The PDK used here is ASAP7 with modified .lib files: the timing, capacitance and power values were changed, while the .lef, .gds and wire RC files are unchanged. All results below are for the modified .lib, and differ from what the original PDK gives.

--- src/rtl/aes_round_ctrl.sv ---
// AES-128 round sequencer: drives key-schedule writes and the round-by-round datapath controls.
// All outputs come from flops loaded with the decode of the next state.
module aes_round_ctrl #(
    parameter int unsigned NR = 10,
    parameter int unsigned AW = 4
) (
    input  logic          clk,
    input  logic          rst,
    input  logic          start_op,
    input  logic          key_op,
    input  logic          ed_sel,
    input  logic          clear,
    output logic          key_we,
    output logic [AW-1:0] key_wr_addr,
    output logic [7:0]    rcon,
    output logic [AW-1:0] key_rd_addr,
    output logic          state_load,
    output logic          round_en,
    output logic          final_round,
    output logic          dec_mode,
    output logic          key_expanded,
    output logic          aes_done,
    output logic          keyed,
    output logic          busy
);

    typedef enum logic [2:0] {
        S_IDLE, S_EXPAND, S_KDONE, S_KEYED, S_LOAD, S_ROUND, S_FINAL, S_BDONE
    } state_t;

    state_t        state_q, state_d;
    logic [AW-1:0] kcnt_q, kcnt_d;
    logic [AW-1:0] rnd_q, rnd_d;
    logic          dec_d;

    logic          key_we_d, state_load_d, round_en_d, final_round_d;
    logic          key_expanded_d, aes_done_d, keyed_d, busy_d;
    logic [AW-1:0] key_wr_addr_d, key_rd_addr_d;
    logic [7:0]    rcon_d;

    // Round constant for key index; index 0 is the raw cipher key.
    function automatic logic [7:0] rcon_of(input logic [AW-1:0] idx);
        case (idx)
            AW'(1):  rcon_of = 8'h01;
            AW'(2):  rcon_of = 8'h02;
            AW'(3):  rcon_of = 8'h04;
            AW'(4):  rcon_of = 8'h08;
            AW'(5):  rcon_of = 8'h10;
            AW'(6):  rcon_of = 8'h20;
            AW'(7):  rcon_of = 8'h40;
            AW'(8):  rcon_of = 8'h80;
            AW'(9):  rcon_of = 8'h1B;
            AW'(10): rcon_of = 8'h36;
            default: rcon_of = 8'h00;
        endcase
    endfunction

    always_ff @(posedge clk or posedge rst) begin
        if (rst) begin
            state_q      <= S_IDLE;
            kcnt_q       <= '0;
            rnd_q        <= '0;
            dec_mode     <= 1'b0;
            key_we       <= 1'b0;
            key_wr_addr  <= '0;
            rcon         <= 8'h00;
            key_rd_addr  <= '0;
            state_load   <= 1'b0;
            round_en     <= 1'b0;
            final_round  <= 1'b0;
            key_expanded <= 1'b0;
            aes_done     <= 1'b0;
            keyed        <= 1'b0;
            busy         <= 1'b0;
        end else begin
            state_q      <= state_d;
            kcnt_q       <= kcnt_d;
            rnd_q        <= rnd_d;
            dec_mode     <= dec_d;
            key_we       <= key_we_d;
            key_wr_addr  <= key_wr_addr_d;
            rcon         <= rcon_d;
            key_rd_addr  <= key_rd_addr_d;
            state_load   <= state_load_d;
            round_en     <= round_en_d;
            final_round  <= final_round_d;
            key_expanded <= key_expanded_d;
            aes_done     <= aes_done_d;
            keyed        <= keyed_d;
            busy         <= busy_d;
        end
    end

    always_comb begin
        state_d = state_q;
        kcnt_d  = kcnt_q;
        rnd_d   = rnd_q;
        dec_d   = dec_mode;

        if (clear) begin
            state_d = S_IDLE;
            kcnt_d  = '0;
            rnd_d   = '0;
        end else begin
            case (state_q)
                S_IDLE: begin
                    if (start_op) begin
                        state_d = S_EXPAND;
                        kcnt_d  = '0;
                    end
                end
                S_EXPAND: begin
                    if (kcnt_q == AW'(NR)) begin
                        state_d = S_KDONE;
                        kcnt_d  = '0;
                    end else begin
                        kcnt_d = kcnt_q + AW'(1);
                    end
                end
                S_KDONE: state_d = S_KEYED;
                S_KEYED: begin
                    // Re-expansion wins over a simultaneous block request.
                    if (start_op) begin
                        state_d = S_EXPAND;
                        kcnt_d  = '0;
                    end else if (key_op) begin
                        state_d = S_LOAD;
                        dec_d   = ~ed_sel;
                        rnd_d   = '0;
                    end
                end
                S_LOAD: begin
                    state_d = S_ROUND;
                    rnd_d   = AW'(1);
                end
                S_ROUND: begin
                    rnd_d = rnd_q + AW'(1);
                    if (rnd_q == AW'(NR - 1)) state_d = S_FINAL;
                end
                S_FINAL: begin
                    state_d = S_BDONE;
                    rnd_d   = '0;
                end
                S_BDONE: state_d = S_KEYED;
                default: state_d = S_IDLE;
            endcase
        end

        key_we_d       = (state_d == S_EXPAND);
        key_wr_addr_d  = key_we_d ? kcnt_d : '0;
        rcon_d         = key_we_d ? rcon_of(kcnt_d) : 8'h00;
        state_load_d   = (state_d == S_LOAD);
        round_en_d     = (state_d == S_ROUND);
        final_round_d  = (state_d == S_FINAL);
        key_expanded_d = (state_d == S_KDONE);
        aes_done_d     = (state_d == S_BDONE);
        keyed_d        = (state_d inside {S_KEYED, S_LOAD, S_ROUND, S_FINAL, S_BDONE});
        busy_d         = (state_d inside {S_EXPAND, S_KDONE, S_LOAD, S_ROUND, S_FINAL, S_BDONE});
        // Decryption walks the key schedule backwards from index NR.
        if (state_d inside {S_LOAD, S_ROUND, S_FINAL})
            key_rd_addr_d = dec_d ? (AW'(NR) - rnd_d) : rnd_d;
        else
            key_rd_addr_d = '0;
    end

endmodule
--- config.mk ---
export PLATFORM = asap7
export DESIGN_NAME = aes_round_ctrl
export DESIGN_NICKNAME = d
export VERILOG_FILES = /design/src/rtl/aes_round_ctrl.sv
export SDC_FILE = /design/constraint.sdc
export NUM_CORES = 1
export LEC_CHECK = 0
export ABC_AREA = 0
export CAP_MARGIN = 20
export CORE_MARGIN = 2.5
export CORE_UTILIZATION = 55
export CORNER = TC
export DETAILED_ROUTE_END_ITERATION = 6
export DONT_BUFFER_PORTS = 1
export GPL_ROUTABILITY_DRIVEN = 1
export GPL_TIMING_DRIVEN = 0
export PLACE_DENSITY = 0.73
export SLEW_MARGIN = 40
export SYNTH_ARGS = -nofsm -noshare
export SYNTH_HDL_FRONTEND = slang
export SYNTH_SLANG_ARGS = --single-unit
export TC_NLDM_LIB_FILES = /design/modified/asap7sc7p5t_AO_RVT_TT_nldm_211120.lib /design/modified/asap7sc7p5t_INVBUF_RVT_TT_nldm_220122.lib /design/modified/asap7sc7p5t_OA_RVT_TT_nldm_211120.lib /design/modified/asap7sc7p5t_SIMPLE_RVT_TT_nldm_211120.lib /design/modified/asap7sc7p5t_SEQ_RVT_TT_nldm_220123.lib
--- constraint.sdc ---
# times in ps, capacitances in fF
create_clock -name clk -period 457 [get_ports clk]
set_input_delay 45.7 -clock clk [delete_from_list [all_inputs] [get_ports clk]]
set_output_delay 45.7 -clock clk [all_outputs]
set_load 1 [all_outputs]
--- asap7_excerpts/config.mk ---
# From asap7/config.mk (excerpt)
# A value set with ?= is a default, which the design's own settings replace.
export DONT_USE_CELLS          = *x1p*_ASAP7* *xp*_ASAP7*
export DONT_USE_CELLS          += SDF* ICG*
export PLACE_DENSITY ?= 0.60
export MIN_ROUTING_LAYER       ?= M2
export MIN_CLK_ROUTING_LAYER   ?= M4
export MAX_ROUTING_LAYER       ?= M7
--- asap7_excerpts/tech.lef ---
# From asap7/lef/asap7_tech_1x_201209.lef (excerpt)
LAYER M1
  TYPE ROUTING ;
  DIRECTION VERTICAL ;
  PITCH 0.036 ;
  WIDTH 0.018 ;
END M1
LAYER M2
  TYPE ROUTING ;
  DIRECTION HORIZONTAL ;
  WIDTH 0.018 ;
  PITCH 0.045 0.036 ;
END M2
LAYER M3
  TYPE ROUTING ;
  DIRECTION VERTICAL ;
  PITCH 0.036 ;
  WIDTH 0.018 ;
END M3
LAYER M4
  TYPE ROUTING ;
  DIRECTION HORIZONTAL ;
  PITCH 0.048 ;
  WIDTH 0.024 ;
END M4
LAYER M5
  TYPE ROUTING ;
  DIRECTION VERTICAL ;
  PITCH 0.048 ;
  WIDTH 0.024 ;
END M5
LAYER M6
  TYPE ROUTING ;
  DIRECTION HORIZONTAL ;
  PITCH 0.064 ;
  WIDTH 0.032 ;
END M6
LAYER M7
  TYPE ROUTING ;
  DIRECTION VERTICAL ;
  PITCH 0.064 ;
  WIDTH 0.032 ;
  TYPE ROUTING ;
  DIRECTION VERTICAL ;
END M7
# From asap7/lef/asap7sc7p5t_28_R_1x_220121a.lef (excerpt)
SITE asap7sc7p5t
  CLASS CORE ;
  SIZE 0.054 BY 0.270 ;
END asap7sc7p5t
--- asap7_excerpts/setRC.tcl ---
# From asap7/setRC.tcl (excerpt)
# Resistance in kohm and capacitance in fF, per um of wire. Final timing uses extracted values instead.
set_layer_rc -layer M2 -resistance 4.62311E-02 -capacitance 1.84542E-01
set_layer_rc -layer M3 -resistance 3.63251E-02 -capacitance 1.53955E-01
set_layer_rc -layer M4 -resistance 2.03083E-02 -capacitance 1.89434E-01
set_layer_rc -layer M5 -resistance 1.93005E-02 -capacitance 1.71593E-01
set_layer_rc -layer M6 -resistance 1.18619E-02 -capacitance 1.76146E-01
set_layer_rc -layer M7 -resistance 1.25311E-02 -capacitance 1.47030E-01
set_wire_rc -signal -resistance 3.23151E-02 -capacitance 1.73323E-01
set_wire_rc -clock -resistance 5.13971E-02 -capacitance 1.44549E-01
--- asap7_excerpts/modified/cells.lib ---
/* modified .lib: these are not the original PDK's values */
/* An excerpt, not the whole library; the values are the modified ones that the flow read. Cells:
   for some kinds of gate, the type with the most total area after synthesis of run 1. It also
   covers part of the worst setup path after synthesis of run 1. Delay tables are given for some
   arcs of that path, cut to the rows and columns near its slews and loads. Of an arc's conditions,
   only those that set its delay on the path are kept. Further tables are examples, with their first
   few index points only. Units and nominal conditions, the same in each file, are given once. Other
   cells, attributes and tables are omitted. */
/* /design/modified/asap7sc7p5t_AO_RVT_TT_nldm_211120.lib (modified) */
library (asap7sc7p5t_AO_RVT_TT_nldm_211120) {
  delay_model : table_lookup;
  capacitive_load_unit (1,ff);
  leakage_power_unit : "1pW";
  time_unit : "1ps";
  voltage_unit : "1V";
  nom_voltage : 0.7;
  lu_table_template (delay_template_7x7_x1) {
    variable_1 : input_net_transition;
    variable_2 : total_output_net_capacitance;
  }
  cell (AO21x1_ASAP7_75t_R) {
    area : 0.08748;
    leakage_power () {
      value : 121.333;
    }
    pin (Y) {
      direction : output;
      function : "(A1 * A2) + (B)";
    }
    pin (A1) {
      direction : input;
      capacitance : 0.583826;
    }
    pin (A2) {
      direction : input;
      capacitance : 0.598521;
    }
    pin (B) {
      direction : input;
      capacitance : 0.599274;
    }
  }
  cell (AO222x2_ASAP7_75t_R) {
    area : 0.17496;
    pin (Y) {
      direction : output;
      function : "(A1 * A2) + (B1 * B2) + (C1 * C2)";
      timing () {
        related_pin : "A2";
        timing_sense : positive_unate;
        timing_type : combinational;
        when : "(A1 * B1 * !B2 * C1 * !C2)";
        cell_fall (delay_template_7x7_x1) {
          index_1 ("20, 40");
          index_2 ("1.44, 2.88, 5.76");
          values ( \
            "73.0357, 79.9085, 90.7434", \
            "79.373, 86.2578, 97.0557" \
          );
        }
      }
    }
    pin (A1) {
      direction : input;
      capacitance : 0.575357;
    }
    pin (A2) {
      direction : input;
      capacitance : 0.540399;
    }
    pin (B1) {
      direction : input;
      capacitance : 0.571618;
    }
    pin (B2) {
      direction : input;
      capacitance : 0.523998;
    }
    pin (C1) {
      direction : input;
      capacitance : 0.618601;
    }
    pin (C2) {
      direction : input;
      capacitance : 0.573076;
    }
  }
}
/* /design/modified/asap7sc7p5t_INVBUF_RVT_TT_nldm_220122.lib (modified) */
library (asap7sc7p5t_INVBUF_RVT_TT_nldm_211120) {
  lu_table_template (delay_template_7x7_x1) {
    variable_1 : input_net_transition;
    variable_2 : total_output_net_capacitance;
  }
  power_lut_template (power_template_7x7_x1) {
    variable_1 : input_transition_time;
    variable_2 : total_output_net_capacitance;
  }
  cell (BUFx2_ASAP7_75t_R) {
    area : 0.0729;
    leakage_power () {
      value : 207.368;
    }
    pin (Y) {
      direction : output;
      function : "A";
      timing () {
        related_pin : "A";
        timing_sense : positive_unate;
        timing_type : combinational;
        cell_fall (delay_template_7x7_x1) {
          index_1 ("10, 20");
          index_2 ("1.44, 2.88, 5.76");
          values ( \
            "20.5574, 23.6892, 29.0579", \
            "24.311, 27.3555, 32.6558" \
          );
        }
      }
    }
    pin (A) {
      direction : input;
      capacitance : 0.528936;
    }
  }
  cell (INVx1_ASAP7_75t_R) {
    area : 0.04374;
    leakage_power () {
      value : 86.4584;
    }
    pin (Y) {
      direction : output;
      function : "!A";
      internal_power () {
        related_pin : "A";
        rise_power (power_template_7x7_x1) {
          index_1 ("5, 10, 20");
          index_2 ("0.72, 1.44");
          values ( \
            "0.124008, 0.127252", \
            "0.118562, 0.121623", \
            "0.116652, 0.118587" \
          );
        }
      }
    }
    pin (A) {
      direction : input;
      capacitance : 0.564134;
    }
  }
  cell (INVx3_ASAP7_75t_R) {
    area : 0.0729;
    pin (Y) {
      direction : output;
      function : "!A";
      timing () {
        related_pin : "A";
        timing_sense : negative_unate;
        timing_type : combinational;
        cell_fall (delay_template_7x7_x1) {
          index_1 ("40, 80");
          index_2 ("1.44, 2.88");
          values ( \
            "11.7737, 15.6839", \
            "15.2037, 20.6548" \
          );
        }
      }
    }
    pin (A) {
      direction : input;
      capacitance : 1.60784;
    }
  }
}
/* /design/modified/asap7sc7p5t_OA_RVT_TT_nldm_211120.lib (modified) */
library (asap7sc7p5t_OA_RVT_TT_nldm_211120) {
  lu_table_template (delay_template_7x7_x1) {
    variable_1 : input_net_transition;
    variable_2 : total_output_net_capacitance;
  }
  cell (OA211x2_ASAP7_75t_R) {
    area : 0.11664;
    leakage_power () {
      value : 155.277;
    }
    pin (Y) {
      direction : output;
      function : "(A1 * B * C) + (A2 * B * C)";
      timing () {
        related_pin : "B";
        timing_sense : positive_unate;
        timing_type : combinational;
        when : "(A1 * A2 * C)";
        cell_fall (delay_template_7x7_x1) {
          index_1 ("5, 10, 20");
          index_2 ("1.44, 2.88");
          values ( \
            "41.4062, 46.1369", \
            "43.4658, 48.2362", \
            "47.3602, 52.1076" \
          );
        }
      }
    }
    pin (A1) {
      direction : input;
      capacitance : 0.375831;
    }
    pin (A2) {
      direction : input;
      capacitance : 0.398019;
    }
    pin (B) {
      direction : input;
      capacitance : 0.303235;
    }
    pin (C) {
      direction : input;
      capacitance : 0.31143;
    }
  }
}
/* /design/modified/asap7sc7p5t_SIMPLE_RVT_TT_nldm_211120.lib (modified) */
library (asap7sc7p5t_SIMPLE_RVT_TT_nldm_211120) {
  lu_table_template (delay_template_7x7_x1) {
    variable_1 : input_net_transition;
    variable_2 : total_output_net_capacitance;
  }
  power_lut_template (power_template_7x7_x1) {
    variable_1 : input_transition_time;
    variable_2 : total_output_net_capacitance;
  }
  cell (AND2x2_ASAP7_75t_R) {
    area : 0.08748;
    leakage_power () {
      value : 230.67;
    }
    pin (Y) {
      direction : output;
      function : "(A * B)";
      timing () {
        related_pin : "B";
        timing_sense : positive_unate;
        timing_type : combinational;
        cell_fall (delay_template_7x7_x1) {
          index_1 ("10, 20, 40, 80");
          index_2 ("1.44, 2.88");
          values ( \
            "22.9747, 26.4285", \
            "27.0535, 30.4849", \
            "34.2242, 37.7747", \
            "44.3241, 48.1066" \
          );
        }
      }
      internal_power () {
        related_pin : "B";
        rise_power (power_template_7x7_x1) {
          index_1 ("5, 10, 20");
          index_2 ("1.44, 2.88");
          values ( \
            "0.157587, 0.164722", \
            "0.154544, 0.1616", \
            "0.149061, 0.153156" \
          );
        }
      }
    }
    pin (A) {
      direction : input;
      capacitance : 0.343161;
    }
    pin (B) {
      direction : input;
      capacitance : 0.373689;
    }
  }
  cell (NAND2x1_ASAP7_75t_R) {
    area : 0.08748;
    leakage_power () {
      value : 112.22;
    }
    pin (Y) {
      direction : output;
      function : "(!A) + (!B)";
      timing () {
        related_pin : "A";
        timing_sense : negative_unate;
        timing_type : combinational;
        cell_rise (delay_template_7x7_x1) {
          index_1 ("5, 10, 20");
          index_2 ("0.72, 1.44");
          values ( \
            "15.6694, 20.1454", \
            "18.2597, 22.8825", \
            "23.7836, 28.3193" \
          );
        }
      }
    }
    pin (A) {
      direction : input;
      capacitance : 1.01989;
    }
    pin (B) {
      direction : input;
      capacitance : 1.02004;
    }
  }
  cell (NOR2x1_ASAP7_75t_R) {
    area : 0.08748;
    leakage_power () {
      value : 150.996;
    }
    pin (Y) {
      direction : output;
      function : "(!A * !B)";
      timing () {
        related_pin : "A";
        timing_sense : negative_unate;
        timing_type : combinational;
        cell_rise (delay_template_7x7_x1) {
          index_1 ("5, 10, 20");
          index_2 ("0.72, 1.44");
          values ( \
            "12.3449, 16.0767", \
            "14.3448, 18.1061", \
            "17.5202, 21.7056" \
          );
        }
      }
    }
    pin (A) {
      direction : input;
      capacitance : 0.911238;
    }
    pin (B) {
      direction : input;
      capacitance : 0.925634;
    }
  }
  cell (OR3x1_ASAP7_75t_R) {
    area : 0.08748;
    leakage_power () {
      value : 96.8108;
    }
    pin (Y) {
      direction : output;
      function : "(A) + (B) + (C)";
    }
    pin (A) {
      direction : input;
      capacitance : 0.526443;
    }
    pin (B) {
      direction : input;
      capacitance : 0.492225;
    }
    pin (C) {
      direction : input;
      capacitance : 0.49248;
    }
  }
  cell (OR4x2_ASAP7_75t_R) {
    area : 0.11664;
    pin (Y) {
      direction : output;
      function : "(A) + (B) + (C) + (D)";
      timing () {
        related_pin : "B";
        timing_sense : positive_unate;
        timing_type : combinational;
        cell_fall (delay_template_7x7_x1) {
          index_1 ("10, 20");
          index_2 ("2.88, 5.76");
          values ( \
            "57.6865, 66.4039", \
            "60.2171, 68.9585" \
          );
        }
      }
    }
    pin (A) {
      direction : input;
      capacitance : 0.528884;
    }
    pin (B) {
      direction : input;
      capacitance : 0.490904;
    }
    pin (C) {
      direction : input;
      capacitance : 0.488008;
    }
    pin (D) {
      direction : input;
      capacitance : 0.503507;
    }
  }
  cell (TIEHIx1_ASAP7_75t_R) {
    area : 0.04374;
    leakage_power () {
      value : 1.20126;
    }
    pin (H) {
      direction : output;
      function : "1";
    }
  }
  cell (XOR2x2_ASAP7_75t_R) {
    area : 0.16038;
    leakage_power () {
      value : 256.046;
    }
    pin (Y) {
      direction : output;
      function : "(A * !B) + (!A * B)";
      timing () {
        related_pin : "A";
        timing_sense : positive_unate;
        timing_type : combinational;
        when : "!B";
        cell_rise (delay_template_7x7_x1) {
          index_1 ("5, 10, 20");
          index_2 ("1.44, 2.88");
          values ( \
            "20.6056, 24.1002", \
            "21.6847, 25.1769", \
            "23.6855, 27.1614" \
          );
        }
      }
    }
    pin (A) {
      direction : input;
      capacitance : 0.948462;
    }
    pin (B) {
      direction : input;
      capacitance : 1.00119;
    }
  }
}
/* /design/modified/asap7sc7p5t_SEQ_RVT_TT_nldm_220123.lib (modified) */
library (asap7sc7p5t_SEQ_RVT_TT_nldm_220123) {
  lu_table_template (delay_template_7x7) {
    variable_1 : input_net_transition;
    variable_2 : total_output_net_capacitance;
  }
  power_lut_template (passive_power_template_7x1) {
    variable_1 : input_transition_time;
  }
  cell (DFFASRHQNx1_ASAP7_75t_R) {
    area : 0.37908;
    leakage_power () {
      value : 340.495;
    }
    pin (QN) {
      direction : output;
      function : "IQN";
      timing () {
        related_pin : "CLK";
        timing_sense : non_unate;
        timing_type : rising_edge;
        cell_rise (delay_template_7x7) {
          index_1 ("5, 10");
          index_2 ("1.44, 2.88, 5.76");
          values ( \
            "66.6377, 76.7019, 93.3483", \
            "68.6708, 78.7419, 95.3893" \
          );
        }
      }
    }
    pin (CLK) {
      direction : input;
      capacitance : 0.356432;
      internal_power () {
        when : "(!D * !RESETN * !SETN * !QN)";
        rise_power (passive_power_template_7x1) {
          index_1 ("5, 10");
          values ( \
            "0.19225, 0.190158" \
          );
        }
      }
    }
    pin (D) {
      direction : input;
      capacitance : 0.432493;
    }
    pin (RESETN) {
      direction : input;
      capacitance : 0.569638;
    }
    pin (SETN) {
      direction : input;
      capacitance : 0.831176;
    }
    ff (IQN,IQNN) {
      clear : "!SETN";
      clocked_on : "CLK";
      next_state : "!D";
      preset : "!RESETN";
    }
  }
}
(results with the modified .lib)
# After elaboration in Yosys (flattened, before gate mapping)
# Memory sizes are Yosys's and may differ from the RTL's.
# Index checks and enable logic that the tools add are counted.
# totals
n_memories	1
input_bits	6
regBits	36
wordCells	65
output_inout_bits	25
romBits	128
# op_classes
add_sub_neg	3
reduce_logical	6
n_mux	23
bitwise_logic	1
n_eq_ne	16
# memory_table
memory	words	word_bits	read_ports	rd_ports_with_merged_regs	write_ports	line	source
(no name shown)	16	8	1	0	0	43	case (idx)
# ops
op	count
$mux 4	9
$eq 3x3->1 const B	8
$pmux 3 s7	1
$mux 3	6
$pmux 4 s4	1
$eq 3x2->1 const B	4
$add 4x1->4 const B	2
$eq 4x4->1 const B	2
$mux 8	1
$pmux 4 s2	1
$eq 3x1->1 const B	2
$reduce_bool 6->1	1
$reduce_bool 5->1	1
$mux 1	4
$reduce_or 2->1	2
$sub 4x4->4 const A	1
$logic_not 3->1	1
$reduce_bool 3->1	1
$not 1->1	1

# Depth between registers and ports, before layout
# Gate-level depths: netlist of run 1.
# depth
ltp_word	7
ltp_mapped	10
mapped_depth_nobuf	7

# Worst setup path after synthesis of run 1
# Ideal clock, no wire load.
# synth_timing
kind	register to register
from	register kcnt_q[0]
to	register rcon[2]
synth_period_minus_slack_ps	397.8
stages_incl_launch_ff	9
arrival_ps	388.5
setup_time_ps	9.2
path_slack_ps	59.2
required_time_ps	447.8
path_buffers	2
path_cell_list	DFFASRHQNx1 INVx3 OR4x2 AO222x2 OA211x2 AND2x2 BUFx3 OA211x2 BUFx2
# synth_between
elab_chain_cells	6
elab_cells_between_ends	12
classes_between	1 x add/sub; 2 x eq/ne; 8 x mux; 1 x memory
# synth_rtl
element	line	source
from (decl)	32	logic [AW-1:0] kcnt_q, kcnt_d;
from (signal assigned)	77	kcnt_q <= kcnt_d;
$eq 4x4->1	113	if (kcnt_q == AW'(NR)) begin
$mux 3	113	
$pmux 3 s7	105	case (state_q)
$mux 3	100	if (clear) begin
$eq 3x1->1	149	key_we_d = (state_d == S_EXPAND);
net key_we_d	36	logic key_we_d, state_load_d, round_en_d, final_round_d;
$mux 8	151	rcon_d = key_we_d ? rcon_of(kcnt_d) : 8'h00;
net rcon_d[2]	39	logic [7:0] rcon_d;
to (signal assigned)	82	rcon <= rcon_d;
to (decl)	15	output logic [7:0] rcon,
# The timed path passes the listed nets, and every way through them passes these cells.

# Worst setup path after layout of run 1
# Ends and elaborated chain as after synthesis.

# Use of the excerpt's cells after synthesis of run 1
# synth_cell_usage
lib_cell	count	area_um2
DFFASRHQNx1	36	13.647
INVx1	42	1.837
AND2x2	14	1.225
NOR2x1	14	1.225
BUFx2	15	1.094
AO21x1	11	0.962
OA211x2	8	0.933
NAND2x1	5	0.437
XOR2x2	2	0.321
OR3x1	3	0.262
OR4x2	2	0.233
AO222x2	1	0.175
INVx3	1	0.073
TIEHIx1	1	0.044
types not in the excerpt (21)	57	6.561
all cells	212	29.029

# Cell delays on the worst setup path before layout of run 1
# Ideal clock, no wire load.
# synth_path_start
kind	register to register
launch_clk_at_ps	0.0
# synth_path_arcs
lib_cell	pins	edges	input_slew_ps	fanout	load_fF	arc_delay_ps
DFFASRHQNx1	CLK -> QN	rise -> rise	0.0	6	4.21	82.3
INVx3	A -> Y	rise -> fall	59.4	3	1.30	13.0
OR4x2	B -> Y	fall -> fall	15.2	5	4.00	62.4
AO222x2	A2 -> Y	fall -> fall	31.6	2	1.29	76.0
OA211x2	A1 -> Y	fall -> fall	23.6	6	2.41	45.8
AND2x2	B -> Y	fall -> fall	22.7	1	0.62	26.1
BUFx3	A -> Y	fall -> fall	8.3	9	3.49	21.2
OA211x2	B -> Y	fall -> fall	12.8	1	0.53	41.6
BUFx2	A -> Y	fall -> fall	14.8	1	0.43	20.2
# synth_capture
arrival_ps	388.5
required_time_ps	447.8
path_slack_ps	59.3

(results with the modified .lib)
==> run_results.csv, run 1 <==
group,metric,value,unit
run_status,status,"completed",
die,dieWidth,12.26,um
setup_path,worst_setup_path_end_kind,"register",
power_and_ir_drop,p_int,0.00005871,W
global_routing,grt_usage,0.04081,
clock_network,cts_buffers,5,
clock_network,htreeDepth,2,
place,place_ws,44.01,ps
synth,ys_seq_area_frac,0.4701,
finish,postLayoutCoreUtil,0.6507,
sta,finalCritPeriodShare,0.9259,
setup_path,cp-startpoint,"kcnt_q[0]",
clock_network,clockBufferDepth,2,
sta,hold_viol_final,0,
setup_path,setup.worst_path.class,"register to register",
setup_path,start_kind,"register",
finish,area_growth,13.01,%
clock_network,clkSlewWorstSetupHoldPaths,30,ps
sta,worst_slew_margin_rel,0.5545,
finish,multi_input_area,11.87,sq um
die,pin_count,31,
die,die_h,12.26,um
clock_network,postCtsSetupBuffers,0,
finish,nNetsFinal,262,
synth,synth.avg_cell_area,0.1369,sq um
min_path,hold_path_class,"input port to register",
power_and_ir_drop,clkPwrFrac,0.427,
place,portBuffers,0,
power_and_ir_drop,peakVddDrop,0.8210,mV
drt,wl_per_cell,1.608,um
synth,synthAdderAreaFrac,0,
sta,worst_pin_slew,142.6,ps
power_and_ir_drop,power_switching,0.00003669,W
drt,wl,497,um
synth,async_flop_share,1.000,
clock_network,cts_tree,"built",
finish,fill_cells,309,
clock_network,clkLatencyLatePin,51,ps
drt,vias,1874,
synth,synth_seq_cells,36,
power_and_ir_drop,leakage,29.50,nW
synth,ys_top_cells_by_area,"DFFASRHQNx1 47%, INVx1 6.3%, AND2x2 4.2%",
power_and_ir_drop,pwr-share-seq,0.407,
place,dp.cells,299,
synth,synth_comb_area_leader,"simple AND/OR/NAND/NOR gates",
synth,synth-compound-area-share,0.1572,
sta,setup_viol,0,
setup_path,path_max_fanout,9,
die,dieArea,150.4,sq um
drt,ant_nets,0,
synth,syn_area,29.03,sq um
synth,netlist.area_leader.share,0.4701,
power_and_ir_drop,combinationalPowerShare,0.166,
finish,final_common_cell,"INVx1",
global_routing,grt_pass1_wl,804,um
clock_network,root_buffer,"BUFx2",
sta,fmax,2363,MHz
sta,slew_viol_final,0,
place,gp_congestion,0.5164,
global_routing,grt_start_max_net_pins,37,
sta,fin_crit,423.1,ps
global_routing,grt_pass1_vias,1644,
finish,layout.cells.non_filler,309,
synth,yosys.area.top_type,"DFFASRHQNx1",
synth,synth_xor_xnor_area_share,0.01657,
job,drv_cap,0,
power_and_ir_drop,powerDensity,2909,nW/um^2
drt,viasPerCell,6.065,
finish,antennaDiodeCount,0,
setup_path,critical_path_arrival,469,ps
synth,synthDistinctLibCells,35,
sta,finalSetupTns,0,ps
finish,drive_above_1_share,0.2840,
drt,drt_iter0_markers,42,
sta,setup_slack,33.85,ps
die,initial_utilization,0.5758,
min_path,min_from,"clear",
die,core-area,50.42,sq um
power_and_ir_drop,swShare,0.3845,
synth,synthFlopType,"DFFASRHQNx1",
finish,ff_latch_area,13.65,sq um
clock_network,cts_sinks,36,
global_routing,overflow,0,
setup_path,r2r_start,"kcnt_q[0]",
sta,whs,10.84,ps
sta,final.setup_skew,5.250,ps
setup_path,critPathRequiredTime,503,ps
die,core.rowCount,26,
drt,dr.pass1.iters,2,
synth,syn_inst,212,
drt,drc_errors,0,
synth,ys.warnings.count,1,
place,dp_hpwl,391.9,um
synth,synth-simple-area-share,0.2351,
sta,rsz0062_at_grt,"false",
finish,final_cell_mix,"41 x INVx1, 36 x DFFASRHQNx1, 36 x TIEHIx1, 23 x BUFx2",
-- power by group through the flow --
stage	registers [W]	logic [W]	clock network (W)
after floorplan	0.0000401	0.0000139	0
after global placement	0.0000402	0.0000154	0
after detailed placement	0.0000401	0.0000155	0
after CTS	0.0000389	0.0000157	0.0000417
after global routing	0.0000389	0.0000170	0.0000446
final	0.0000389	0.0000158	0.0000407
-- routing by layer --
layer | track usage | vias to the layer above | routed length, um
M7 | 0 | - | 0
M6 | 0 | 0 | 0
M5 | 0.01243 | 0 | 18
M4 | 0.01668 | 18 | 51
M3 | 0.07249 | 110 | 224
M2 | 0.09815 | 1007 | 202
M1 | - | 739 | -
-- what timing repair did --
action | 4_1_cts | 5_1_grt
resized for setup | 0 | 0
hold endpoints to repair | 36 | 1
hold buffers | 1 | 1
-- cell type report --
type,count,area share
buffer,19,0.04400
clock buffer,6,0.01333
clock inverter,2,0.004000
inverter,45,0.06222
multi-input combinational,111,0.3618
sequential,36,0.4160
tap,52,0.04622
tie,36,0.04800
timing repair buffer,2,0.004444
-- stage by stage --
stage,area (sq um),total power [W]
after detailed placement,32.09,0.00005563
after global routing,32.81,0.0001005
final,32.81,0.00009543
after floorplan,30.56,0.00005393
after global placement,32.08,0.00005557
after CTS,32.73,0.00009624
-- path summary, 6_finish.rpt --
| path | to | slack, ps | cells past startpoint |
|---|---|---|---|
| hold reg to reg | state_load | 106 | 2 |
| setup / recovery | rcon[2] | 34 | 8 |
| setup reg to reg | rcon[2] | 34 | 8 |
| hold / removal | state_load | 11 | 2 |
| min in group asynchronous | busy | 13 | 2 |
| max in group asynchronous | key_we | 413 | 2 |
-- registers in the layout (all words and copies together), names as in the netlist --
signal        flops
kcnt_q            4
final_round       1
key_rd_addr       4
keyed             1
key_expanded      1
rcon              8
key_wr_addr       4
rnd_q             4
key_we            1
busy              1
state_load        1
aes_done          1
state_q           3
dec_mode          1
round_en          1
-- worst max-delay path, stage by stage (launching register included) --
cell         delay, ps
DFFASRHQNx1         99
INVx3               15
OR4x2               65
AO222x2             78
OA211x2             48
AND2x2              27
BUFx3               23
OA211x2             43
BUFx2               20
-- cells by family after synthesis --
family	Yosys count
compound gates	38
xor+xnor	3
buf+inv	64
flops	36
other cells	1
simple gates	70
-- Yosys cell counts (2+ instances only) --
cell	number
BUFx3	4
INVx2	2
BUFx2	15
NOR3x1	2
AOI21x1	3
OA21x2	5
INVx1	42
DFFASRHQNx1	36
AO221x1	2
AND5x1	3
OR4x1	2
AND4x1	4
OA211x2	8
XOR2x2	2
OR4x2	2
AO22x1	2
NAND2x1	5
AOI221x1	2
NOR2x1	14
OA31x2	2
AND3x1	13
OR3x1	3
AND2x2	14
AND4x2	3
NAND3x1	2
AO21x1	11
Note: power is estimated with default switching activity, not from simulation.
==> inputs of run 2 (changes only) <==
--- a/config.mk
+++ b/config.mk
@@ -11,4 +11,5 @@
 export CORE_UTILIZATION = 55
 export CORNER = TC
+export CTS_BUF_LIST = BUFx16f_ASAP7_75t_R
 export DETAILED_ROUTE_END_ITERATION = 6
 export DONT_BUFFER_PORTS = 1
==> constraint.sdc (replaced) <==
# times in ps, capacitances in fF
create_clock -name clk -period 457 [get_ports clk]
set_input_delay 45.7 -clock clk [delete_from_list [all_inputs] [get_ports clk]]
set_output_delay 45.7 -clock clk [all_outputs]
set_load 2 [all_outputs]
(results with the modified .lib)
==> run_results.csv, run 2 (synthesis results as in run 1) <==
group,metric,value,unit
power_and_ir_drop,power,0.0001677,W
finish,multi_input_area,11.87,sq um
finish,final_common_cell,"INVx1",
global_routing,grt_pass1_vias,1655,
setup_path,cp_cell_sequence,"INVx3 > OR4x2 > AO222x2 > OA211x2 > AND2x2 > BUFx3 > OA211x2 > BUFx2",
finish,final_cell_mix,"42 x INVx1, 36 x DFFASRHQNx1, 36 x TIEHIx1, 15 x BUFx2",
clock_network,cts_resized,0,
finish,fill_cells,298,
drt,wl_per_cell,1.632,um
finish,top_register,"rcon",
sta,worst_pin_slew,139.3,ps
sta,fmax,2376,MHz
drt,drc_errors,0,
die,core-area,50.42,sq um
place,gp_congestion,0.5164,
sta,slew_viol_final,0,
power_and_ir_drop,clkPwrFrac,0.670,
drt,vias,1884,
place,dp_hpwl,391.9,um
finish,ff_latch_area,13.65,sq um
power_and_ir_drop,power_switching,0.00004494,W
setup_path,worst_setup_path_end_kind,"register",
drt,top_layer,"M5",
setup_path,crit_family,"compound AO/OA/AOI/OAI gates",
die,dieWidth,12.26,um
sta,hold_viol_final,0,
drt,drt_iter0_markers,44,
clock_network,htreeDepth,2,
setup_path,setup.worst_path.class,"register to register",
global_routing,grt_start_max_net_pins,37,
sta,finalSetupTns,0,ps
power_and_ir_drop,leakage,32.60,nW
clock_network,cts_sinks,36,
drt,dr.pass1.iters,2,
sta,final.setup_skew,2.103,ps
drt,wl,501,um
finish,nNetsFinal,260,
job,drv_cap,0,
power_and_ir_drop,pwr-share-seq,0.236,
power_and_ir_drop,combinationalPowerShare,0.094,
setup_path,path_max_fanout,9,
drt,m2Wirelength,204,um
setup_path,start_kind,"register",
place,portBuffers,0,
sta,finalCritPeriodShare,0.9211,
die,core.rowCount,26,
drt,viasPerCell,6.137,
drt,ant_nets,0,
die,pin_count,31,
finish,drive_above_1_share,0.2745,
setup_path,slowest_delay,92,ps
setup_path,critPathSlowestCell,"DFFASRHQNx1",
die,dieArea,150.4,sq um
sta,setup_viol,0,
global_routing,grt_usage,0.04136,
finish,area_growth,16.67,%
min_path,hold_path_class,"input port to async pin",
clock_network,cts_tree,"built",
run_status,status,"completed",
setup_path,cp.depth,8,
clock_network,cts_buffers,5,
finish,largest_reg_flops,8,
power_and_ir_drop,swShare,0.2679,
setup_path,cp_num_buf_inv,3,
power_and_ir_drop,powerDensity,4952,nW/um^2
die,initial_utilization,0.5758,
drt,m3_length,223,um
finish,antennaDiodeCount,0,
clock_network,ctsHoldBuffers,0,
sta,rsz0062_at_grt,"false",
setup_path,critical_path_arrival,453,ps
setup_path,critPathRequiredTime,489,ps
power_and_ir_drop,peakVddDrop,2.138,mV
drt,dr_wl_m4,54,um
setup_path,ff2ff_path_depth,8,
die,die_h,12.26,um
global_routing,overflow,0,
clock_network,clockBufferDepth,2,
setup_path,cpMostUsedCell,"OA211x2",
clock_network,clkSlewWorstSetupHoldPaths,9,ps
clock_network,clkLatencyLatePin,40,ps
power_and_ir_drop,p_int,0.0001228,W
sta,worst_slew_margin_rel,0.5648,
global_routing,grt_pass1_wl,808,um
clock_network,root_buffer,"BUFx16f",
sta,fin_crit,420.9,ps
clock_network,postCtsSetupBuffers,0,
## run 2: changes by cell type in the layout (fill, tap and decap cells not counted), sizes merged
cell	change
BUF	-3
INV	+1
## run 2: worst paths after layout
| check | from | to | slack [ps] |
|---|---|---|---|
| hold reg to reg | state_q[2] | state_load | 111 |
| hold / removal | rst | busy | 11 |
| min in group clk | key_op | state_load | 18 |
| setup / recovery | kcnt_q[0] | rcon[2] | 36 |
| max in group asynchronous | rst | rnd_q[3] | 418 |
| setup reg to reg | kcnt_q[0] | rcon[2] | 36 |
## run 2: metal layers
layer	vias up	GRT usage
M3	114	0.07249
M2	1016	0.09885
M1	735	-
M6	0	0
M5	0	0.01405
M7	-	0
M4	19	0.01747
## run 2: stage by stage
stage	util	instances	hold slack, ps	setup slack (ps)	area [sq um]
after floorplan	-	247	59.97	59.25	30.56
after global placement	0.6362	299	63.43	42.65	32.08
after detailed placement	0.6365	299	56.85	44.01	32.09
after CTS	0.6718	307	13.40	40.05	33.87
after global routing	0.6718	307	14.38	28.56	33.87
final	0.6718	307	11.21	36.07	33.87
## run 2: power groups by stage
stage | registers (W) | clock network [W] | logic, W
floorplan | 0.0000401 | 0 | 0.0000141
global placement | 0.0000402 | 0 | 0.0000156
detailed placement | 0.0000401 | 0 | 0.0000158
CTS | 0.0000395 | 0.000113 | 0.0000158
global route | 0.0000396 | 0.000117 | 0.0000170
finish | 0.0000396 | 0.000112 | 0.0000158
## run 2: final cells by class
type,count,share of cell area
clock inverter,3,0.005166
clock buffer,5,0.04735
buffer,19,0.04262
tap,52,0.04477
multi-input combinational,111,0.3504
inverter,45,0.06027
sequential,36,0.4029
tie,36,0.04649
==> inputs of run 3 (changes only) <==
Settings changed: RECOVER_POWER set to 25.
(results with the modified .lib)
==> run_results.csv, run 3 (synthesis results as in run 1) <==
group,metric,value,unit
place,place_ws,44.01,ps
power_and_ir_drop,clkPwrFrac,0.670,
global_routing,grt_pass1_vias,1655,
finish,fill_cells,299,
setup_path,critPathRequiredTime,489,ps
setup_path,cp_num_buf_inv,3,
setup_path,slowest_delay,92,ps
finish,nNetsFinal,260,
sta,slew_viol_final,0,
clock_network,cts_buffers,5,
global_routing,overflow,0,
finish,top_register,"rcon",
setup_path,cp_cell_sequence,"INVx3 > OR4x2 > AO222x2 > OA211x2 > AND2x2 > BUFx3 > OA211x2 > BUFx2",
sta,rsz0062_at_grt,"false",
finish,antennaDiodeCount,0,
drt,dr.pass1.iters,2,
sta,fmax,2376,MHz
setup_path,worst_setup_path_end_kind,"register",
sta,finalSetupTns,0,ps
sta,worst_pin_slew,248.2,ps
die,core.rowCount,26,
setup_path,start_kind,"register",
setup_path,cpMostUsedCell,"OA211x2",
power_and_ir_drop,power,0.0001677,W
finish,drive_above_1_share,0.2706,
clock_network,cts_tree,"built",
setup_path,setup.worst_path.class,"register to register",
finish,largest_reg_flops,8,
die,initial_utilization,0.5758,
global_routing,grt_usage,0.04136,
setup_path,cp.depth,8,
setup_path,critPathSlowestCell,"DFFASRHQNx1",
setup_path,ff2ff_setup_slack,36,ps
drt,ant_nets,0,
die,dieArea,150.4,sq um
power_and_ir_drop,pwr-share-seq,0.236,
drt,viasPerCell,6.137,
drt,drt_iter0_markers,44,
sta,finalCritPeriodShare,0.9211,
global_routing,grt_pass1_wl,808,um
power_and_ir_drop,peakVddDrop,2.138,mV
die,pin_count,31,
clock_network,cts_sinks,36,
setup_path,ff2ff_path_depth,8,
drt,wl,501,um
finish,final_common_cell,"INVx1",
global_routing,grt_start_max_net_pins,37,
sta,final.setup_skew,2.103,ps
setup_path,critical_path_arrival,453,ps
die,core-area,50.42,sq um
clock_network,clockBufferDepth,2,
power_and_ir_drop,swShare,0.2680,
die,dieWidth,12.26,um
finish,final_cell_mix,"43 x INVx1, 36 x DFFASRHQNx1, 36 x TIEHIx1, 15 x BUFx2",
die,die_h,12.26,um
clock_network,postCtsSetupBuffers,0,
sta,worst_slew_margin_rel,0.2245,
place,dp_hpwl,391.9,um
setup_path,cp-startpoint,"kcnt_q[0]",
setup_path,endpoint,"rcon[2]",
power_and_ir_drop,leakage,32.56,nW
clock_network,cts_resized,0,
clock_network,ctsHoldBuffers,0,
setup_path,crit_family,"compound AO/OA/AOI/OAI gates",
clock_network,clkSlewWorstSetupHoldPaths,10,ps
clock_network,root_buffer,"BUFx16f",
place,portBuffers,0,
sta,hold_viol_final,0,
setup_path,path_max_fanout,9,
power_and_ir_drop,powerDensity,4954,nW/um^2
power_and_ir_drop,combinationalPowerShare,0.094,
sta,setup_slack,36.07,ps
place,gp_congestion,0.5164,
setup_path,worstReg2RegEnd,"rcon[2]",
sta,fin_crit,420.9,ps
power_and_ir_drop,power_switching,0.00004494,W
min_path,hold_path_class,"input port to register",
job,drv_cap,0,
run_status,status,"completed",
clock_network,htreeDepth,2,
drt,wl_per_cell,1.632,um
power_and_ir_drop,p_int,0.0001227,W
clock_network,clkLatencyLatePin,40,ps
finish,area_growth,16.62,%
drt,drc_errors,0,
sta,setup_viol,0,
drt,vias,1884,
setup_path,r2r_start,"kcnt_q[0]",
[run 3: cell type report]
type / instances / area (sq um) / share of cell area
flip-flops and latches: 36 / 13.65 / 0.4031
clock buffers: 5 / 1.604 / 0.04737
well taps: 52 / 1.516 / 0.04479
inverters: 45 / 2.027 / 0.05986
plain buffers: 19 / 1.443 / 0.04264
tie cells: 36 / 1.575 / 0.04651
multi-input cells: 111 / 11.87 / 0.3506
clock inverters: 3 / 0.1750 / 0.005168
[run 3: power groups by stage]
stage	Sequential (W)	Combinational [W]	Clock [W]
after floorplan	0.0000401	0.0000141	0
after global placement	0.0000402	0.0000156	0
after detailed placement	0.0000401	0.0000158	0
after CTS	0.0000395	0.0000158	0.000113
after global routing	0.0000396	0.0000170	0.000117
final	0.0000396	0.0000158	0.000112
[run 3: how the worst min path moves through the flow]
stage / from / endpoint / slack (ps) / cells after the start
floorplan: key_op / state_load / 60 / 1
global placement: key_op / state_load / 63 / 1
finish: key_op / state_load / 18 / 1
detailed placement: rst / key_wr_addr[3] / 57 / 1
CTS: rst / rnd_q[0] / 13 / 1
global route: key_op / state_load / 17 / 1
[run 3: per-stage QoR]
step,utilization,hold WS (ps),area [sq um],std cells
global route,0.6715,17.49,33.85,307
CTS,0.6718,13.40,33.87,307
global placement,0.6362,63.43,32.08,299
detailed placement,0.6365,56.85,32.09,299
floorplan,-,59.97,30.56,247
finish,0.6715,18.47,33.85,307
[run 3: routing by layer]
metal | wire length (um) | part of all wire | up-vias | track usage
M6 | 0 | 0 | 0 | 0
M1 | - | - | 735 | -
M2 | 204 | 0.41 | 1016 | 0.09885
M7 | 0 | 0 | - | 0
M4 | 54 | 0.11 | 19 | 0.01747
M3 | 223 | 0.45 | 114 | 0.07249
M5 | 18 | 0.036 | 0 | 0.01405
